$ cat src/rtl/cpu_wb_arbiter_pkg.sv
// Shared CPU constants and the buffered MDU result type for the writeback arbiter.
package cpu_wb_arbiter_pkg;

    localparam int REG_W = 5;
    localparam int XLEN  = 32;

    localparam logic [REG_W-1:0] ZERO_REG = '0;

    typedef struct packed {
        logic [REG_W-1:0] rd;
        logic [XLEN-1:0]  wd;
    } wb_entry_t;

endpackage

$ cat src/rtl/cpu_wb_fifo.sv
// In-order MDU result buffer with a parallel {valid, rd} view of every slot for hazard compare.
module cpu_wb_fifo
    import cpu_wb_arbiter_pkg::*;
#(
    parameter int DEPTH = 2
) (
    input  logic                         clk_i,
    input  logic                         rst_n_i,
    input  logic                         push_i,
    input  logic [REG_W-1:0]             push_rd_i,
    input  logic [XLEN-1:0]              push_wd_i,
    input  logic                         pop_i,
    output logic                         full_o,
    output logic                         empty_o,
    output logic [REG_W-1:0]             head_rd_o,
    output logic [XLEN-1:0]              head_wd_o,
    output logic [DEPTH-1:0]             ent_valid_o,
    output logic [DEPTH-1:0][REG_W-1:0]  ent_rd_o
);

    localparam int PW = $clog2(DEPTH);
    localparam int CW = PW + 1;

    logic [PW-1:0] wr_ptr_q, rd_ptr_q;
    logic [CW-1:0] count_q;
    wb_entry_t     mem_q [DEPTH];

    always_ff @(posedge clk_i) begin
        if (!rst_n_i) begin
            wr_ptr_q <= '0;
            rd_ptr_q <= '0;
            count_q  <= '0;
        end else begin
            if (push_i) wr_ptr_q <= wr_ptr_q + 1'b1;
            if (pop_i)  rd_ptr_q <= rd_ptr_q + 1'b1;
            count_q <= count_q + CW'(push_i) - CW'(pop_i);
        end
    end

    always_ff @(posedge clk_i) begin
        if (push_i) mem_q[wr_ptr_q] <= '{rd: push_rd_i, wd: push_wd_i};
    end

    assign full_o    = (count_q == CW'(DEPTH));
    assign empty_o   = (count_q == '0);
    assign head_rd_o = mem_q[rd_ptr_q].rd;
    assign head_wd_o = mem_q[rd_ptr_q].wd;

    // A slot is live when its distance from the read pointer is below the fill count.
    for (genvar i = 0; i < DEPTH; i++) begin : g_view
        logic [PW-1:0] off;
        assign off            = PW'(i) - rd_ptr_q;
        assign ent_valid_o[i] = ({1'b0, off} < count_q);
        assign ent_rd_o[i]    = mem_q[i].rd;
    end

endmodule

$ cat src/rtl/cpu_wb_arbiter.sv
// Shares the register-file write port between pipeline writeback and buffered MDU results,
// with a starvation stall and RAW/WAW hazard flags against buffered entries.
module cpu_wb_arbiter
    import cpu_wb_arbiter_pkg::*;
#(
    parameter int DEPTH        = 2,
    parameter int STARVE_LIMIT = 4
) (
    input  logic             clk,
    input  logic             rst_n,
    input  logic             pipe_we,
    input  logic [REG_W-1:0] pipe_rd,
    input  logic [XLEN-1:0]  pipe_wd,
    input  logic             mdu_valid,
    output logic             mdu_ready,
    input  logic [REG_W-1:0] mdu_rd,
    input  logic [XLEN-1:0]  mdu_wd,
    input  logic [REG_W-1:0] rs1,
    input  logic [REG_W-1:0] rs2,
    output logic             hazard,
    output logic             stall,
    output logic             rf_we3,
    output logic [REG_W-1:0] rf_a3,
    output logic [XLEN-1:0]  rf_wd3
);

    localparam int SW = $clog2(STARVE_LIMIT + 1);
    localparam logic [SW-1:0] STARVE_MAX = SW'(STARVE_LIMIT);

    logic                        fifo_full, fifo_empty, enq, pop;
    logic [REG_W-1:0]            head_rd;
    logic [XLEN-1:0]             head_wd;
    logic [DEPTH-1:0]            ent_valid;
    logic [DEPTH-1:0][REG_W-1:0] ent_rd;
    logic                        pipe_req, raw, waw, fifo_wr, pipe_wr;
    logic [SW-1:0]               starve_cnt_q, starve_cnt_d;

    cpu_wb_fifo #(.DEPTH(DEPTH)) u_fifo (
        .clk_i       (clk),
        .rst_n_i     (rst_n),
        .push_i      (enq),
        .push_rd_i   (mdu_rd),
        .push_wd_i   (mdu_wd),
        .pop_i       (pop),
        .full_o      (fifo_full),
        .empty_o     (fifo_empty),
        .head_rd_o   (head_rd),
        .head_wd_o   (head_wd),
        .ent_valid_o (ent_valid),
        .ent_rd_o    (ent_rd)
    );

    // Results to x0 are acknowledged but never buffered.
    assign mdu_ready = rst_n && !fifo_full;
    assign enq       = mdu_valid && mdu_ready && (mdu_rd != ZERO_REG);
    assign pipe_req  = pipe_we && (pipe_rd != ZERO_REG);

    always_comb begin
        raw = 1'b0;
        waw = 1'b0;
        for (int i = 0; i < DEPTH; i++) begin
            if (ent_valid[i]) begin
                if (rs1 != ZERO_REG && rs1 == ent_rd[i]) raw = 1'b1;
                if (rs2 != ZERO_REG && rs2 == ent_rd[i]) raw = 1'b1;
                if (pipe_req && pipe_rd == ent_rd[i])    waw = 1'b1;
            end
        end
    end

    assign hazard = raw || waw;
    assign stall  = !fifo_empty && (starve_cnt_q == STARVE_MAX);

    always_comb begin
        fifo_wr = 1'b0;
        pipe_wr = 1'b0;
        if (stall)                fifo_wr = 1'b1;
        else if (pipe_req && !waw) pipe_wr = 1'b1;
        else if (!fifo_empty)     fifo_wr = 1'b1;
    end

    assign pop    = fifo_wr && rst_n;
    assign rf_we3 = rst_n && (fifo_wr || pipe_wr);
    assign rf_a3  = fifo_wr ? head_rd : (pipe_wr ? pipe_rd : ZERO_REG);
    assign rf_wd3 = fifo_wr ? head_wd : (pipe_wr ? pipe_wd : '0);

    always_comb begin
        starve_cnt_d = starve_cnt_q;
        if (pop || fifo_empty)             starve_cnt_d = '0;
        else if (starve_cnt_q != STARVE_MAX) starve_cnt_d = starve_cnt_q + 1'b1;
    end

    always_ff @(posedge clk) begin
        if (!rst_n) starve_cnt_q <= '0;
        else        starve_cnt_q <= starve_cnt_d;
    end

endmodule
$ cat config.mk
export PLATFORM = ihp-sg13g2
export DESIGN_NAME = cpu_wb_arbiter
export DESIGN_NICKNAME = d
export VERILOG_FILES = /design/src/rtl/cpu_wb_arbiter_pkg.sv /design/src/rtl/cpu_wb_fifo.sv /design/src/rtl/cpu_wb_arbiter.sv
export SDC_FILE = /design/constraint.sdc
export NUM_CORES = 1
export LEC_CHECK = 0
export ABC_AREA = 1
export BUFFER_PORTS_ARGS = -buffer_cell sg13g2_buf_2
export CAP_MARGIN = 40
export CORE_MARGIN = 22
export CORE_UTILIZATION = 55
export DETAILED_ROUTE_END_ITERATION = 16
export PLACE_DENSITY = 0.82
export SLEW_MARGIN = 20
export SYNTH_ARGS = -nofsm -noshare
export SYNTH_HDL_FRONTEND = slang
export SYNTH_HIERARCHICAL = 1
export SYNTH_SLANG_ARGS = --single-unit
$ cat constraint.sdc
create_clock -name clk -period 2.1 [get_ports clk]
set_clock_uncertainty 0.15 [all_clocks]
set_input_delay 0.42 -clock clk [delete_from_list [all_inputs] [get_ports clk]]
set_output_delay 0.42 -clock clk [all_outputs]
set_load 0.02 [all_outputs]
### Yosys cells after proc, flatten, opt, wreduce, memory -nomap -nowiden

Memory sizes are Yosys's and may differ from the RTL's. A register that Yosys moved wholly into a read port is not among the register bits.
Index checks and enable logic that the tools add are counted.
W data, S select, Z words.

| word-level totals | value |
|---|---|
| register bits after elaboration | 7 |
| bits in latches | 0 |
| memory bits (writable) | 74 |
| ROM bits | 0 |
| input bits | 88 |
| output and inout bits | 41 |
| word-level logic and storage cells | 73 |
| memories | 1 |

| cells by class | value |
|---|---|
| add/sub/neg operators | 7 |
| multiply operators | 0 |
| divide/modulo/power cells | 0 |
| magnitude comparators | 2 |
| equal/unequal tests | 9 |
| shifts and indexed selects | 0 |
| multiplexer cells | 23 |
| bitwise gates (word level) | 1 |
| reductions and logical operators | 26 |

Memory list:

| name | depth | width | rd ports | clocked after memory_dff | write ports | line | text |
|---|---|---|---|---|---|---|---|
| u_fifo.mem_q | 2 | 37 | 3 | 1 | 1 | cpu_wb_fifo.sv:26 | `wb_entry_t mem_q [DEPTH];` |

Operator list:

| cell | count |
|---|---|
| $mux W32 | 2 |
| $eq A5 B5 Y1 | 6 |
| $reduce_bool A5 Y1 | 4 |
| $mux W1 | 19 |
| $logic_and A1 B1 Y1 | 14 |
| $mux W5 | 2 |
| $lt A1 B2 Y1 | 2 |
| $add A3 B1 Y3 const B | 1 |
| $eq A3 B3 Y1 const B | 1 |
| $logic_not A1 Y1 | 3 |
| $logic_or A1 B1 Y1 | 3 |
| $ne A3 B3 Y1 const B | 1 |
| $add A1 B1 Y1 const B | 2 |
| $add A2 B1 Y2 | 1 |
| $eq A2 B2 Y1 const B | 1 |
| $logic_not A2 Y1 | 1 |
| $reduce_or A2 Y1 | 1 |
| $sub A1 B1 Y1 const A | 2 |
| $sub A2 B1 Y2 | 1 |
| $not A1 Y1 | 1 |

### Logic depth before layout (Yosys ltp)

Gate-level depths: netlist of run 1.

| depth | value |
|---|---|
| word-level depth | 14 |
| depth in mapped cells | 17 |

### Hierarchy

The synthesis of run 1 kept the hierarchy.

Modules (own cells, without submodules):

| module | times used | cells an instance | area an instance (µm²) | seq. area each (µm²) |
|---|---|---|---|---|
| cpu_wb_fifo | 1 | 362 | 6575.4 | 3870.1 |
| cpu_wb_arbiter | 1 | 235 | 2349.6 | 147.0 |

### Least setup slack after synthesis of run 1

Ideal clock, no wire load.

| timing | value |
|---|---|
| kind | input to register |
| from | input port pipe_rd[3] |
| to | register u_fifo.count_q[1] |
| setup time | 0.120 ns |
| arrival time | 1.524 ns |
| required time | 1.830 ns |
| path slack | 0.306 ns |
| cell stages on the path | 14 |
| path buffers | 2 |
| cells stage by stage | inv_2 -> nor2_1 -> nor3_1 -> nand3_1 -> nand4_1 -> buf_8 -> inv_8 -> buf_2 -> nor2_1 -> xor2_1 -> nand2_1 -> nand2_1 -> nand2_1 -> nor2b_1 |

| on the way | value |
|---|---|
| longest elaborated chain between the ends | 13 |
| elaborated cells between the ends (all ways) | 16 |
| classes of those cells | add/sub (1); eq/ne (2); mux (6); reduce/logical (7) |

Ends and longest elaborated chain:

| item | line | text |
|---|---|---|
| from (decl) | cpu_wb_arbiter.sv:12 | `input logic [REG_W-1:0] pipe_rd,` |
| $reduce_bool A5 Y1 | cpu_wb_arbiter.sv:56 | `assign pipe_req = pipe_we && (pipe_rd != ZERO_REG);` |
| $logic_and A1 B1 Y1 | cpu_wb_arbiter.sv:56 |  |
| $logic_and A1 B1 Y1 | cpu_wb_arbiter.sv:65 | `if (pipe_req && pipe_rd == ent_rd[i]) waw = 1'b1;` |
| $mux W1 | cpu_wb_arbiter.sv:65 |  |
| $mux W1 | cpu_wb_arbiter.sv:62 | `if (ent_valid[i]) begin` |
| $mux W1 | cpu_wb_arbiter.sv:65 |  |
| $mux W1 | cpu_wb_arbiter.sv:62 |  |
| $logic_not A1 Y1 | cpu_wb_arbiter.sv:77 | `else if (pipe_req && !waw) pipe_wr = 1'b1;` |
| $logic_and A1 B1 Y1 (*) | cpu_wb_arbiter.sv:77 |  |
| $mux W1 (*) | cpu_wb_arbiter.sv:77 |  |
| $mux W1 (*) | cpu_wb_arbiter.sv:76 | `if (stall) fifo_wr = 1'b1;` |
| $logic_and A1 B1 Y1 (*) | cpu_wb_arbiter.sv:81 | `assign pop = fifo_wr && rst_n;` |
| via pop | cpu_wb_arbiter.sv:30 | `logic fifo_full, fifo_empty, enq, pop;` |
| $sub A2 B1 Y2 (*) | cpu_wb_fifo.sv:36 | `count_q <= count_q + CW'(push_i) - CW'(pop_i);` |
| to (signal assigned) | cpu_wb_fifo.sv:36 |  |
| to (decl) | cpu_wb_fifo.sv:25 | `logic [CW-1:0] count_q;` |

Mark *: on every way through the listed nets, which the timed path passes. The rest lies on a longest branch.
A chain may end at the register's enable or synchronous reset.

### Worst setup path after layout of run 1

| timing | value |
|---|---|
| from | register u_fifo.count_q[0] |
| to | output port rf_wd3[30] |

| on the way | value |
|---|---|
| elaborated cells between the ends (all ways) | 17 |
| classes of those cells | order compare (2); mux (10); reduce/logical (5) |

RTL lines:

| item | line | text |
|---|---|---|
| $lt A1 B2 Y1 (*) | cpu_wb_fifo.sv:53 | `assign ent_valid_o[i] = ({1'b0, off} < count_q);` |
| via ent_valid[1] | cpu_wb_arbiter.sv:33 | `logic [DEPTH-1:0] ent_valid;` |
| $mux W1 (*) | cpu_wb_arbiter.sv:62 |  |
| $logic_not A1 Y1 (*) | cpu_wb_arbiter.sv:77 |  |
| $logic_and A1 B1 Y1 (*) | cpu_wb_arbiter.sv:77 |  |
| $mux W1 | cpu_wb_arbiter.sv:77 |  |
| $mux W1 | cpu_wb_arbiter.sv:76 |  |
| $mux W32 | cpu_wb_arbiter.sv:84 | `assign rf_wd3 = fifo_wr ? head_wd : (pipe_wr ? pipe_wd : '0);` |
| $mux W32 (*) | cpu_wb_arbiter.sv:84 |  |
| to (decl) | cpu_wb_arbiter.sv:24 | `output logic [XLEN-1:0] rf_wd3` |

Marked as above.

==> results of run 1 <==
==> layer usage <==
metal   up-vias  wire, um  track usage, %
Metal1     2414         -               -
Metal2     1977     11740           23.93
Metal3      105      7735           13.18
Metal4        0       617          0.1428
Metal5        -         0               0
==> kinds of logic (layout without fill, tap and decap cells) <==
family | Yosys count | in the layout | share of synthesized area, %
multiplexers | 37 | 37 | 7.522
AND/OR/NAND/NOR | 268 | 268 | 24.15
AO/OA/AOI/OAI | 84 | 84 | 8.579
buffers and inverters | 97 | 285 | 10.18
XOR/XNOR | 27 | 27 | 4.391
other | 2 | 82 | 0.1626
flip-flops | 82 | 82 | 45.01
==> critical path, cell delays in order (launching register included) <==
cell and delay [ns]:
sg13g2_dfrbpq_2 0.20, sg13g2_buf_1 0.07, sg13g2_a21o_1 0.14, sg13g2_nand2_2 0.05, sg13g2_nor2_2 0.03, sg13g2_nand2_2 0.04, sg13g2_nand4_1 0.21, sg13g2_buf_8 0.17
sg13g2_inv_16 0.05, sg13g2_buf_16 0.08, sg13g2_nand2_2 0.05, sg13g2_nand2_2 0.05, sg13g2_buf_8 0.08
==> metrics by stage <==
stage                     area [um^2]  std cells  hold slack [ns]
after floorplan                  9506        677           0.1166
after global placement          10590        818           0.1266
after detailed placement        10590        818           0.1310
after CTS                       11240        857          0.09783
after global routing            12070        865          0.08636
final                           12070        865           0.1097
==> flip-flops by register name (all words and copies together) (netlist names), named ones only <==
register / flops
u_fifo/mem_q: 74
u_fifo/count_q: 2
starve_cnt_q: 3
u_fifo/rd_ptr_q: 1
u_fifo/wr_ptr_q: 1
==> power breakdown <==
| group | internal [uW] | switching, uW | total (uW) |
|---|---|---|---|
| Combinational | 596 | 556 | 1150 |
| Sequential | 2670 | 190 | 2860 |
| Clock | 594 | 423 | 1020 |
==> cells in the mapped netlist <==
master | n | area share (%)
sg13g2_nor2b_1 | 4 | 0.41
sg13g2_nand2b_2 | 1 | 0.16
sg13g2_nand4_1 | 4 | 0.49
sg13g2_buf_4 | 15 | 2.4
sg13g2_o21ai_1 | 78 | 7.9
sg13g2_a21o_1 | 1 | 0.14
sg13g2_inv_1 | 49 | 3.0
sg13g2_mux2_1 | 37 | 7.5
sg13g2_buf_16 | 3 | 1.5
sg13g2_nand2_1 | 157 | 13
sg13g2_buf_2 | 6 | 0.61
sg13g2_dfrbpq_1 | 82 | 45
sg13g2_nand2_2 | 21 | 2.6
sg13g2_inv_8 | 1 | 0.20
sg13g2_a21oi_1 | 5 | 0.51
sg13g2_nor2_1 | 23 | 1.9
sg13g2_buf_1 | 15 | 1.2
sg13g2_buf_8 | 3 | 0.79
sg13g2_xnor2_1 | 9 | 1.5
sg13g2_nand3_1 | 42 | 4.3
sg13g2_nand2b_1 | 4 | 0.41
sg13g2_tiehi | 2 | 0.16
sg13g2_nor3_1 | 12 | 1.2
sg13g2_inv_2 | 5 | 0.41
sg13g2_xor2_1 | 18 | 2.9
==> timing repair <==
item,in CTS,in global routing
resized for setup,22,90
hold buffers,0,0
endpoints found under the setup margin,37,37
pin swaps,6,6
setup buffers,8,8
==> how the worst max path moves through the flow <==
stage                         to              start  slack (ns)  depth (start not counted)
2_1_floorplan  u_fifo/count_q[1]         pipe_rd[3]        0.31                         14
3_3_place_gp           rf_wd3[7]         pipe_rd[1]        0.09                         11
3_5_place_dp   u_fifo/count_q[1]         pipe_rd[3]       0.006                         15
4_1_cts                rf_wd3[3]  u_fifo/count_q[0]       -0.01                         11
5_1_grt               rf_wd3[31]  u_fifo/count_q[0]       -0.15                         11
6_report              rf_wd3[30]  u_fifo/count_q[0]       -0.03                         12
==> layout make-up <==
cell class              instances  area share (%)
repair buffers                199           20.41
multi-input cells             416           34.56
flip-flops and latches         82           33.42
clock buffers                  17           3.246
tie cells                      82           4.929
inverters                      55           2.810
clock inverters                14          0.6311
==> PnR_summary.wiki, run 1 <==
{| class="wikitable"
! Metric !! Value
|-
| GRT Residual Overflow || 0
|-
| Number of clock buffers inserted by TritonCTS || 17
|-
| Count of inserted tapcells || 0
|-
| Worst Reg-to-Reg Cells || 15
|-
| Die ar. || 29370 um^2
|-
| Power per unit of standard cell area || 416.4 nW/um^2
|-
| Final Total Pwr || approximately 5000 uW
|-
| Post-DP HPWL || between 15000 and 20000 um
|-
| Type of the worst setup path || reg2out
|-
| Fraction of final layout cells with drive strength greater than 1 || 29.36%
|-
| Syn-to-layout area delta || 35.29%
|-
| Effective utilization at floorplan || 56.25%
|-
| Core area || 15870 um^2
|-
| Worst EP arrival || 1.56 ns
|-
| Startpoint Class || flip-flop
|-
| Endpoints failing setup || 32
|-
| Status || finished, violations left
|-
| Synth Cell Area || 8925 um^2
|-
| Max Buffers Root-to-Sink || 2
|-
| Final critical-path share of the clock period || 101.4%
|-
| Nature of the critical path endpoint || output port
|-
| Worst-path fanout max || 8
|-
| Launch instance of the worst register-to-register path || u_fifo/count_q[0]
|-
| RSZ-0062 raised after global routing || true
|-
| Violations in the final reports || fanout limit, setup timing
|-
| Row cnt || 33
|-
| Antenna violations before repair || 0
|-
| Area occupied by multi-input gates || between 4000 and 5000 um^2
|-
| Worst slew slack as a fraction of its limit || 89.53%
|-
| Count of inserted antenna diode cells || 0
|-
| Drt drc || 0
|-
| Cell count after synthesis || 597
|-
| Clock transition at the registers of the reported paths || 0.03 ns
|-
| Max Transition Viols Final || 0
|-
| Worst supply voltage drop on vdd || 8.215 mV
|-
| R2R setup slack || ~0.20 ns
|-
| Number of max-fanout violations in the final report || 1
|-
| Weighted congestion reported at the end of routability-driven placement || between 0.5 and 0.6
|-
| Final hold viol count || 0
|-
| Final core occ || 76.10%
|-
| Hold path depth || 3
|-
| Number of nets with antenna violations after routing || 0
|-
| Leakage component of the power || 0.3424 uW
|-
| Data required time of the worst path || approximately 1.5 ns
|-
| Maximum number of pins on one net before global-route repair || 17
|-
| Floorplan die width || ~170 um
|-
| Post-Place Worst Slack || 0.006408 ns
|-
| Number of global-route vias before repair || 4663
|-
| Commonest non-fill, non-tap cell in the layout || sg13g2_nand2_1
|-
| Vert. Die Dim || 171.4 um
|-
| First-pass DRT Iterations || 4
|-
| WL/cell || 23.23 um
|-
| Number of max-cap violations || 0
|-
| Register Area || 4035 um^2
|-
| Starting DRC count in detailed routing || 280
|-
| # nets final || 941
|-
| Latest clock arrival within the worst-skew pair || 0.33 ns
|-
| Clock period minus worst slack || 2.130 ns
|-
| CTS tree || done
|-
| Endpoint of the worst hold-timing path || u_fifo/count_q[1]
|-
| Io pins || 129
|-
| Mean instance size in the synthesized netlist || 14.95 um^2
|-
| Library cells used by synthesis || 25
|-
| Overall Global Routing Usage || 8.978%
|-
| Maximum frequency from static timing analysis || 469.5 MHz
|-
| Sequential element share of the synthesized area || 45.01%
|-
| Filler cells || 676
|-
| Global-route wire length before repair || 29970 um
|-
| Yosys warning total || 4
|-
| H-tree depth || 4
|-
| Via/cell ratio || 5.198
|-
| Via Count || 4496
|-
| Number of sinks driven by the clock tree || 82
|-
| RR Endpoint || u_fifo/count_q[1]
|-
| Source of the worst hold timing path || rst_n
|-
| Worst-margin pin slew || 0.2624 ns
|-
| Worst hold path type || in2reg
|-
| Final setup TNS || -0.3303 ns
|-
| Final worst slack || -0.02975 ns
|-
| Detailed Route WL || approximately 20000 um
|-
| Most frequent cells in the layout || 107 x sg13g2_nand2_1, 103 x sg13g2_buf_2, 82 x sg13g2_tiehi
|-
| Root buffer cell || sg13g2_buf_4
|-
| Quantity of I/O buffers inserted on ports || between 100 and 150
|-
| Synthesis-stage register bit count || between 80 and 90
|}
No activity file was read; power rests on OpenSTA's default activity.
==> inputs of run 2 (changes only) <==
CORE_UTILIZATION = 50   (was 55)
PLACE_DENSITY = 0.78   (was 0.82)
clock period = 1.8 ns   (was 2.1 ns; I/O delays follow)
==> PnR_summary.wiki, run 2 (synthesized netlist as in run 1, its figures left out) <==
{| class="wikitable"
! Metric !! Value
|-
| Via/cell ratio || 5.287
|-
| Final hold viol count || 0
|-
| Detailed-routed wire length on Metal3 || 8389 um
|-
| Net Sw Power || 1399 uW
|-
| Post-DP Area || 10800 um^2
|-
| Floorplan die width || 177.6 um
|-
| Biggest regs || u_fifo/mem_q (74), starve_cnt_q (3), u_fifo/count_q (2)
|-
| Maximum number of pins on one net before global-route repair || 17
|-
| Number of sinks driven by the clock tree || 82
|-
| Vert. Die Dim || between 150 and 200 um
|-
| Io pins || 129
|-
| Root buffer cell || sg13g2_buf_4
|-
| Final hold slack || 0.04812 ns
|-
| Core area || around 18000 um^2
|-
| Endpoint of the worst hold-timing path || u_fifo/count_q[1]
|-
| Clk network pwr share || 20.4%
|-
| Share of total power consumed by net switching || 23.70%
|-
| Leakage component of the power || approximately 0.43 uW
|-
| Number of nets with antenna violations after routing || 0
|-
| Max Transition Viols Final || 0
|-
| Endpoints failing setup || between 40 and 50
|-
| Worst Reg-to-Reg Cells || 16
|-
| Post-DP HPWL || 15790 um
|-
| Overall Global Routing Usage || 8.838%
|-
| Quantity of I/O buffers inserted on ports || 128
|-
| Filler cells || between 800 and 900
|-
| Detailed Route WL || 20990 um
|-
| H-tree depth || 4
|-
| Power per unit of standard cell area || 484.5 nW/um^2
|-
| Worst supply voltage drop on vdd || 7.872 mV
|-
| First-pass DRT Iterations || 4
|-
| Source of the worst hold timing path || rst_n
|-
| GRT Residual Overflow || 0
|-
| Clock period minus worst slack || about 2.2 ns
|-
| Max FFs per register || 74
|-
| Die ar. || between 30000 and 40000 um^2
|-
| WL/cell || 23.74 um
|-
| Fraction of final layout cells with drive strength greater than 1 || 28.96%
|-
| Worst-path fanout max || 8
|-
| Final core occ || ~69%
|-
| Cell internal pwr || 4504 uW
|-
| Number of max-fanout violations in the final report || 1
|-
| Worst EP arrival || 1.66 ns
|-
| Sequential share of power || 55.8%
|-
| Hold path depth || 3
|-
| Nature of the critical path endpoint || output port
|-
| Launch instance of the worst register-to-register path || u_fifo/count_q[0]
|-
| Type of the worst setup path || reg2out
|-
| Number of max-cap violations || 0
|-
| Syn-to-layout area delta || 36.51%
|-
| Final std cell area, no fill || roughly 12000 um^2
|-
| Worst slew slack as a fraction of its limit || about nine tenths
|-
| Effective utilization at floorplan || 50.55%
|-
| Starting DRC count in detailed routing || 230
|-
| Final worst slack || -0.3738 ns
|-
| Final critical-path share of the clock period || 120.8%
|-
| Commonest non-fill, non-tap cell in the layout || sg13g2_nand2_1
|-
| Data required time of the worst path || 1.29 ns
|-
| Status || finished, violations left
|-
| Weighted congestion reported at the end of routability-driven placement || 0.5435
|-
| Maximum frequency from static timing analysis || 460.0 MHz
|-
| Hold_buf cts || 0
|-
| Combinational share of power || 23.8%
|-
| Antenna violations before repair || 0
|-
| Area occupied by multi-input gates || between 4000 and 5000 um^2
|-
| Clock transition at the registers of the reported paths || 0.03 ns
|-
| Register name with the most flops || u_fifo/mem_q
|-
| Worst-margin pin slew || around 0.23 ns
|-
| Final setup TNS || -12.75 ns
|-
| Via Count || between 4000 and 5000
|-
| Count of inserted antenna diode cells || 0
|-
| Row cnt || 35
|-
| Max Buffers Root-to-Sink || 2
|-
| Metal2 routed wirelength after detailed routing || 11780 um
|-
| Most frequent cells in the layout || 115 x sg13g2_nand2_1, 114 x sg13g2_buf_2, 82 x sg13g2_tiehi
|-
| RSZ-0062 raised after global routing || true
|-
| Number of clock buffers inserted by TritonCTS || 17
|-
| R2R setup slack || -0.08 ns
|-
| # nets final || 960
|-
| Drt drc || 0
|-
| Number of global-route vias before repair || around 4700
|-
| Global-route wire length before repair || 31230 um
|-
| Count of inserted tapcells || 0
|-
| CTS tree || done
|-
| Register Area || 4030 um^2
|-
| Metal4 routed WL || roughly 800 um
|-
| RR Endpoint || u_fifo/count_q[1]
|-
| Worst hold path type || in2reg
|-
| Startpoint Class || flip-flop
|-
| Violations in the final reports || fanout limit, setup timing
|-
| Latest clock arrival within the worst-skew pair || 0.34 ns
|}
## run 2: cell type report
type	instances	area share, %
multi-input cells	416	34.07
flip-flops and latches	82	33.08
repair buffers	218	21.33
tie cells	82	4.885
clock buffers	17	3.217
inverters	55	2.800
clock inverters	14	0.6255
## run 2: layer usage
metal | global-route usage, % | up-vias | part of all wire, %
Metal1 | - | 2450 | -
Metal4 | 0.08736 | 0 | 3.9
Metal5 | 0 | - | 0
Metal3 | 12.98 | 132 | 40
Metal2 | 23.59 | 2092 | 56
## run 2: worst max path at each step
stage	cells past startpoint	end	start
final	11	rf_a3[3]	u_fifo/count_q[0]
after global routing	12	rf_wd3[2]	u_fifo/count_q[0]
after CTS	11	rf_a3[3]	u_fifo/count_q[0]
after detailed placement	11	rf_a3[3]	pipe_rd[3]
after global placement	11	rf_a3[3]	pipe_rd[3]
after floorplan	13	u_fifo/count_q[1]	u_fifo/count_q[0]
## run 2: metrics by stage
stage / total power, uW / std cells / setup slack (ns)
after floorplan: 4088 / 677 / 0.04933
after global placement: 4420 / 839 / -0.06638
after detailed placement: 4492 / 839 / -0.1462
after CTS: 5809 / 880 / -0.3055
after global routing: 6151 / 884 / -0.4500
final: 5904 / 884 / -0.3738
## run 2: timing repair
item,CTS,global route
endpoints found under the setup margin,41,43
pin swaps,13,11
setup buffers,10,4
gates cloned,0,0
resized for setup,57,47
## run 2: power by group through the flow
stage	clock network [uW]	registers, uW	logic, uW
6_report	1210	3290	1400
5_1_grt	1290	3330	1530
4_1_cts	1220	3280	1300
3_5_place_dp	0	3310	1180
3_3_place_gp	0	3290	1130
2_1_floorplan	0	3240	850
## run 2: worst max-delay path, cell delays in order, from the launching register on
cell	delay, ns
sg13g2_dfrbpq_2	0.20
sg13g2_inv_2	0.04
sg13g2_o21ai_1	0.18
sg13g2_nand2_1	0.11
sg13g2_nor2_2	0.05
sg13g2_nand3_1	0.12
sg13g2_nand4_1	0.12
sg13g2_buf_4	0.15
sg13g2_buf_8	0.09
sg13g2_nand3_1	0.11
sg13g2_nand2_1	0.06
sg13g2_buf_2	0.10
==> inputs of run 3 (changes only) <==
CORE_UTILIZATION = 49   (was 50)
PLACE_DENSITY = 0.77   (was 0.78)
SYNTH_HIERARCHICAL = default   (was 1)
==> PnR_summary.wiki, run 3 <==
{| class="wikitable"
! Metric !! Value
|-
| Largest area contributor in the synthesized netlist || sg13g2_dfrbpq_1
|-
| Overall Global Routing Usage || 8.047%
|-
| Worst supply voltage drop on vdd || about 8.6 mV
|-
| Share of cell area taken by muxes after synthesis || 0%
|-
| Sequential element share of the synthesized area || approximately 50%
|-
| Number of global-route vias before repair || 4462
|-
| Floorplan die width || ~170 um
|-
| Top post-synthesis cells by area || sg13g2_dfrbpq_1 49%, sg13g2_o21ai_1 13%, sg13g2_nand2_1 12%, sg13g2_a21oi_1 4.7%, sg13g2_nor2b_1 4.2%
|-
| CTS tree || done
|-
| Max Buffers Root-to-Sink || 2
|-
| Latest clock arrival within the worst-skew pair || 0.33 ns
|-
| Starting DRC count in detailed routing || 200
|-
| Worst slew slack as a fraction of its limit || between 90% and 100%
|-
| Power per unit of standard cell area || between 400 and 500 nW/um^2
|-
| Global-route wire length before repair || approximately 28000 um
|-
| Number of sinks driven by the clock tree || 82
|-
| Final hold viol count || 0
|-
| Clock transition at the registers of the reported paths || 0.03 ns
|-
| Final core occ || 65.95%
|-
| Die ar. || 30130 um^2
|-
| Via Count || approximately 4400
|-
| H-tree depth || 4
|-
| Data required time of the worst path || 1.29 ns
|-
| RR Endpoint || u_fifo.rd_ptr_q
|-
| Main synth FF type || sg13g2_dfrbpq_1
|-
| Clock period minus worst slack || 2.040 ns
|-
| Dominant cell by count in the synthesized netlist || sg13g2_nand2_1
|-
| Post-DP Area || 10390 um^2
|-
| Sequential share of power || 59.2%
|-
| Worst EP arrival || 1.53 ns
|-
| Drt drc || 0
|-
| Maximum number of pins on one net before global-route repair || 17
|-
| Fraction of final layout cells with drive strength greater than 1 || 21.92%
|-
| Antenna violations before repair || 0
|-
| Net Sw Power || ~1200 uW
|-
| Worst hold path type || in2reg
|-
| Register name with the most flops || u_fifo.mem_q
|-
| Count of inserted antenna diode cells || 0
|-
| Simple-gate share of the synthesized area || between 20% and 30%
|-
| Launch point of the critical path || u_fifo.rd_ptr_q
|-
| Final worst slack || -0.2399 ns
|-
| Synthesized-area fraction occupied by ao, oa, aoi and oai cells || between 10% and 20%
|-
| # nets final || 929
|-
| Largest family of logic cells by synthesized area || simple AND/OR/NAND/NOR gates
|-
| Startpoint Class || flip-flop
|-
| Final std cell area, no fill || 10940 um^2
|-
| Mean instance size in the synthesized netlist || 14.29 um^2
|-
| Clk network pwr share || 22.4%
|-
| Synth Cell Area || between 8000 and 9000 um^2
|-
| Library cells used by synthesis || 21
|-
| Maximum frequency from static timing analysis || ~490 MHz
|-
| Worst-path fanout max || 8
|-
| Hold_buf cts || 0
|-
| Biggest regs || u_fifo.mem_q (74), starve_cnt_q (3), u_fifo.count_q (2)
|-
| Detailed Route WL || 17900 um
|-
| Effective utilization at floorplan || roughly 50%
|-
| Type of the worst setup path || reg2out
|-
| Quantity of I/O buffers inserted on ports || 128
|-
| Vert. Die Dim || 173.6 um
|-
| Status || finished, violations left
|-
| GRT Residual Overflow || 0
|-
| Top cells by instance count after synthesis || 139 x sg13g2_nand2_1, 114 x sg13g2_o21ai_1, 82 x sg13g2_dfrbpq_1
|-
| Leakage component of the power || 0.4144 uW
|-
| Syn-to-layout area delta || 33.01%
|-
| RSZ-0062 raised after global routing || true
|-
| Most frequent cells in the layout || 137 x sg13g2_nand2_1, 137 x sg13g2_buf_2, 114 x sg13g2_o21ai_1
|-
| Area share of xor/xnor cells in the synthesized design || 5.469%
|-
| Number of max-cap violations || 0
|-
| Core area || 16590 um^2
|-
| Final hold slack || 0.06651 ns
|-
| Cell count after synthesis || around 580
|-
| Row cnt || 34
|-
| Number of clock buffers inserted by TritonCTS || 17
|-
| Synthesis-stage register bit count || between 80 and 90
|-
| Share of total power consumed by net switching || a little over a fifth
|-
| Top-area cell type share of the netlist area || 48.82%
|-
| Root buffer cell || sg13g2_buf_4
|-
| Max FFs per register || 74
|-
| Worst-margin pin slew || 0.2146 ns
|-
| Endpoints failing setup || 38
|-
| Number of nets with antenna violations after routing || 0
|-
| Combinational share of power || a little under a fifth
|-
| Yosys warning total || 1
|-
| Worst Reg-to-Reg Cells || 13
|-
| Number of max-fanout violations in the final report || 1
|-
| Max Transition Viols Final || 0
|-
| Io pins || ~130
|-
| Launch instance of the worst register-to-register path || u_fifo.rd_ptr_q
|-
| Violations in the final reports || fanout limit, setup timing
|-
| Cell internal pwr || 4131 uW
|-
| Count of inserted tapcells || 0
|-
| First-pass DRT Iterations || 5
|-
| R2R setup slack || about 0.4 ns
|-
| Via/cell ratio || 5.125
|-
| Post-DP HPWL || ~15000 um
|-
| Final critical-path share of the clock period || 113.3%
|-
| Nature of the critical path endpoint || output port
|-
| WL/cell || 20.99 um
|-
| Weighted congestion reported at the end of routability-driven placement || 0.5717
|-
| Capturing instance or port of the critical path || rf_a3[0]
|}
[run 3: logic make-up (layout without fill, tap and decap cells)]
family,count (synthesis),after routing
xor+xnor,31,31
flops,82,82
compound gates,158,158
simple gates,215,215
other cells,1,82
buf+inv,89,285
[run 3: through the flow]
step                      setup slack (ns)  total power [uW]  std cells  TNS (ns)
after global placement            -0.09254              4059        817    -1.587
after detailed placement           -0.1035              4107        817    -2.262
after global routing               -0.3683              5532        853    -12.75
after floorplan                     0.1009              3752        657         0
after CTS                          -0.2410              5310        851    -7.644
final                              -0.2399              5285        853    -7.455
[run 3: how the worst min path moves through the flow]
stage / startpoint / endpoint / cells after the start
6_report: mdu_wd[27] / u_fifo.mem_q[1][27] / 3
3_5_place_dp: u_fifo.mem_q[0][13] / u_fifo.mem_q[0][13] / 2
4_1_cts: rst_n / u_fifo.wr_ptr_q / 3
2_1_floorplan: starve_cnt_q[0] / starve_cnt_q[0] / 1
5_1_grt: mdu_wd[27] / u_fifo.mem_q[1][27] / 3
3_3_place_gp: starve_cnt_q[0] / starve_cnt_q[0] / 1
[run 3: worst max-delay path: stages, from the launching register on]
cell,delay [ns]
sg13g2_dfrbpq_2,0.19
sg13g2_inv_2,0.05
sg13g2_nand2_2,0.05
sg13g2_nand2_2,0.04
sg13g2_nand2_1,0.07
sg13g2_nor2_2,0.06
sg13g2_nand2_1,0.06
sg13g2_nand4_1,0.06
sg13g2_buf_4,0.11
sg13g2_nand2_2,0.09
sg13g2_buf_1,0.10
sg13g2_buf_8,0.09
sg13g2_o21ai_1,0.11
sg13g2_buf_2,0.13
[run 3: area by class of cell]
class	instances	area (um^2)
Tie cell	82	595.1
Timing Repair Buffer	207	2016
Clock inverter	14	76.20
Inverter	47	261.3
Clock buffer	17	391.9
Fill cell	892	5650
Sequential cell	82	4024
Multi-Input combinational cell	404	3580
[run 3: layer usage]
layer	global-route usage [%]	wire length, um	part of all wire (%)
Metal4	0	747	4.2
Metal2	21.07	9623	54
Metal3	12.19	7530	42
Metal5	0	0	0
[run 3: power by group through the flow]
stage	Sequential [uW]	Combinational, uW	Clock [uW]
finish	3130	973	1180
global placement	3140	922	0
global route	3160	1090	1290
floorplan	3090	663	0
CTS	3130	966	1220
detailed placement	3150	957	0
[run 3: timing repair]
action	in CTS	in global routing
setup buffers	4	3
hold endpoints to repair	0	0
pin swaps	2	0
setup endpoints to repair	39	39
resized for setup	9	6
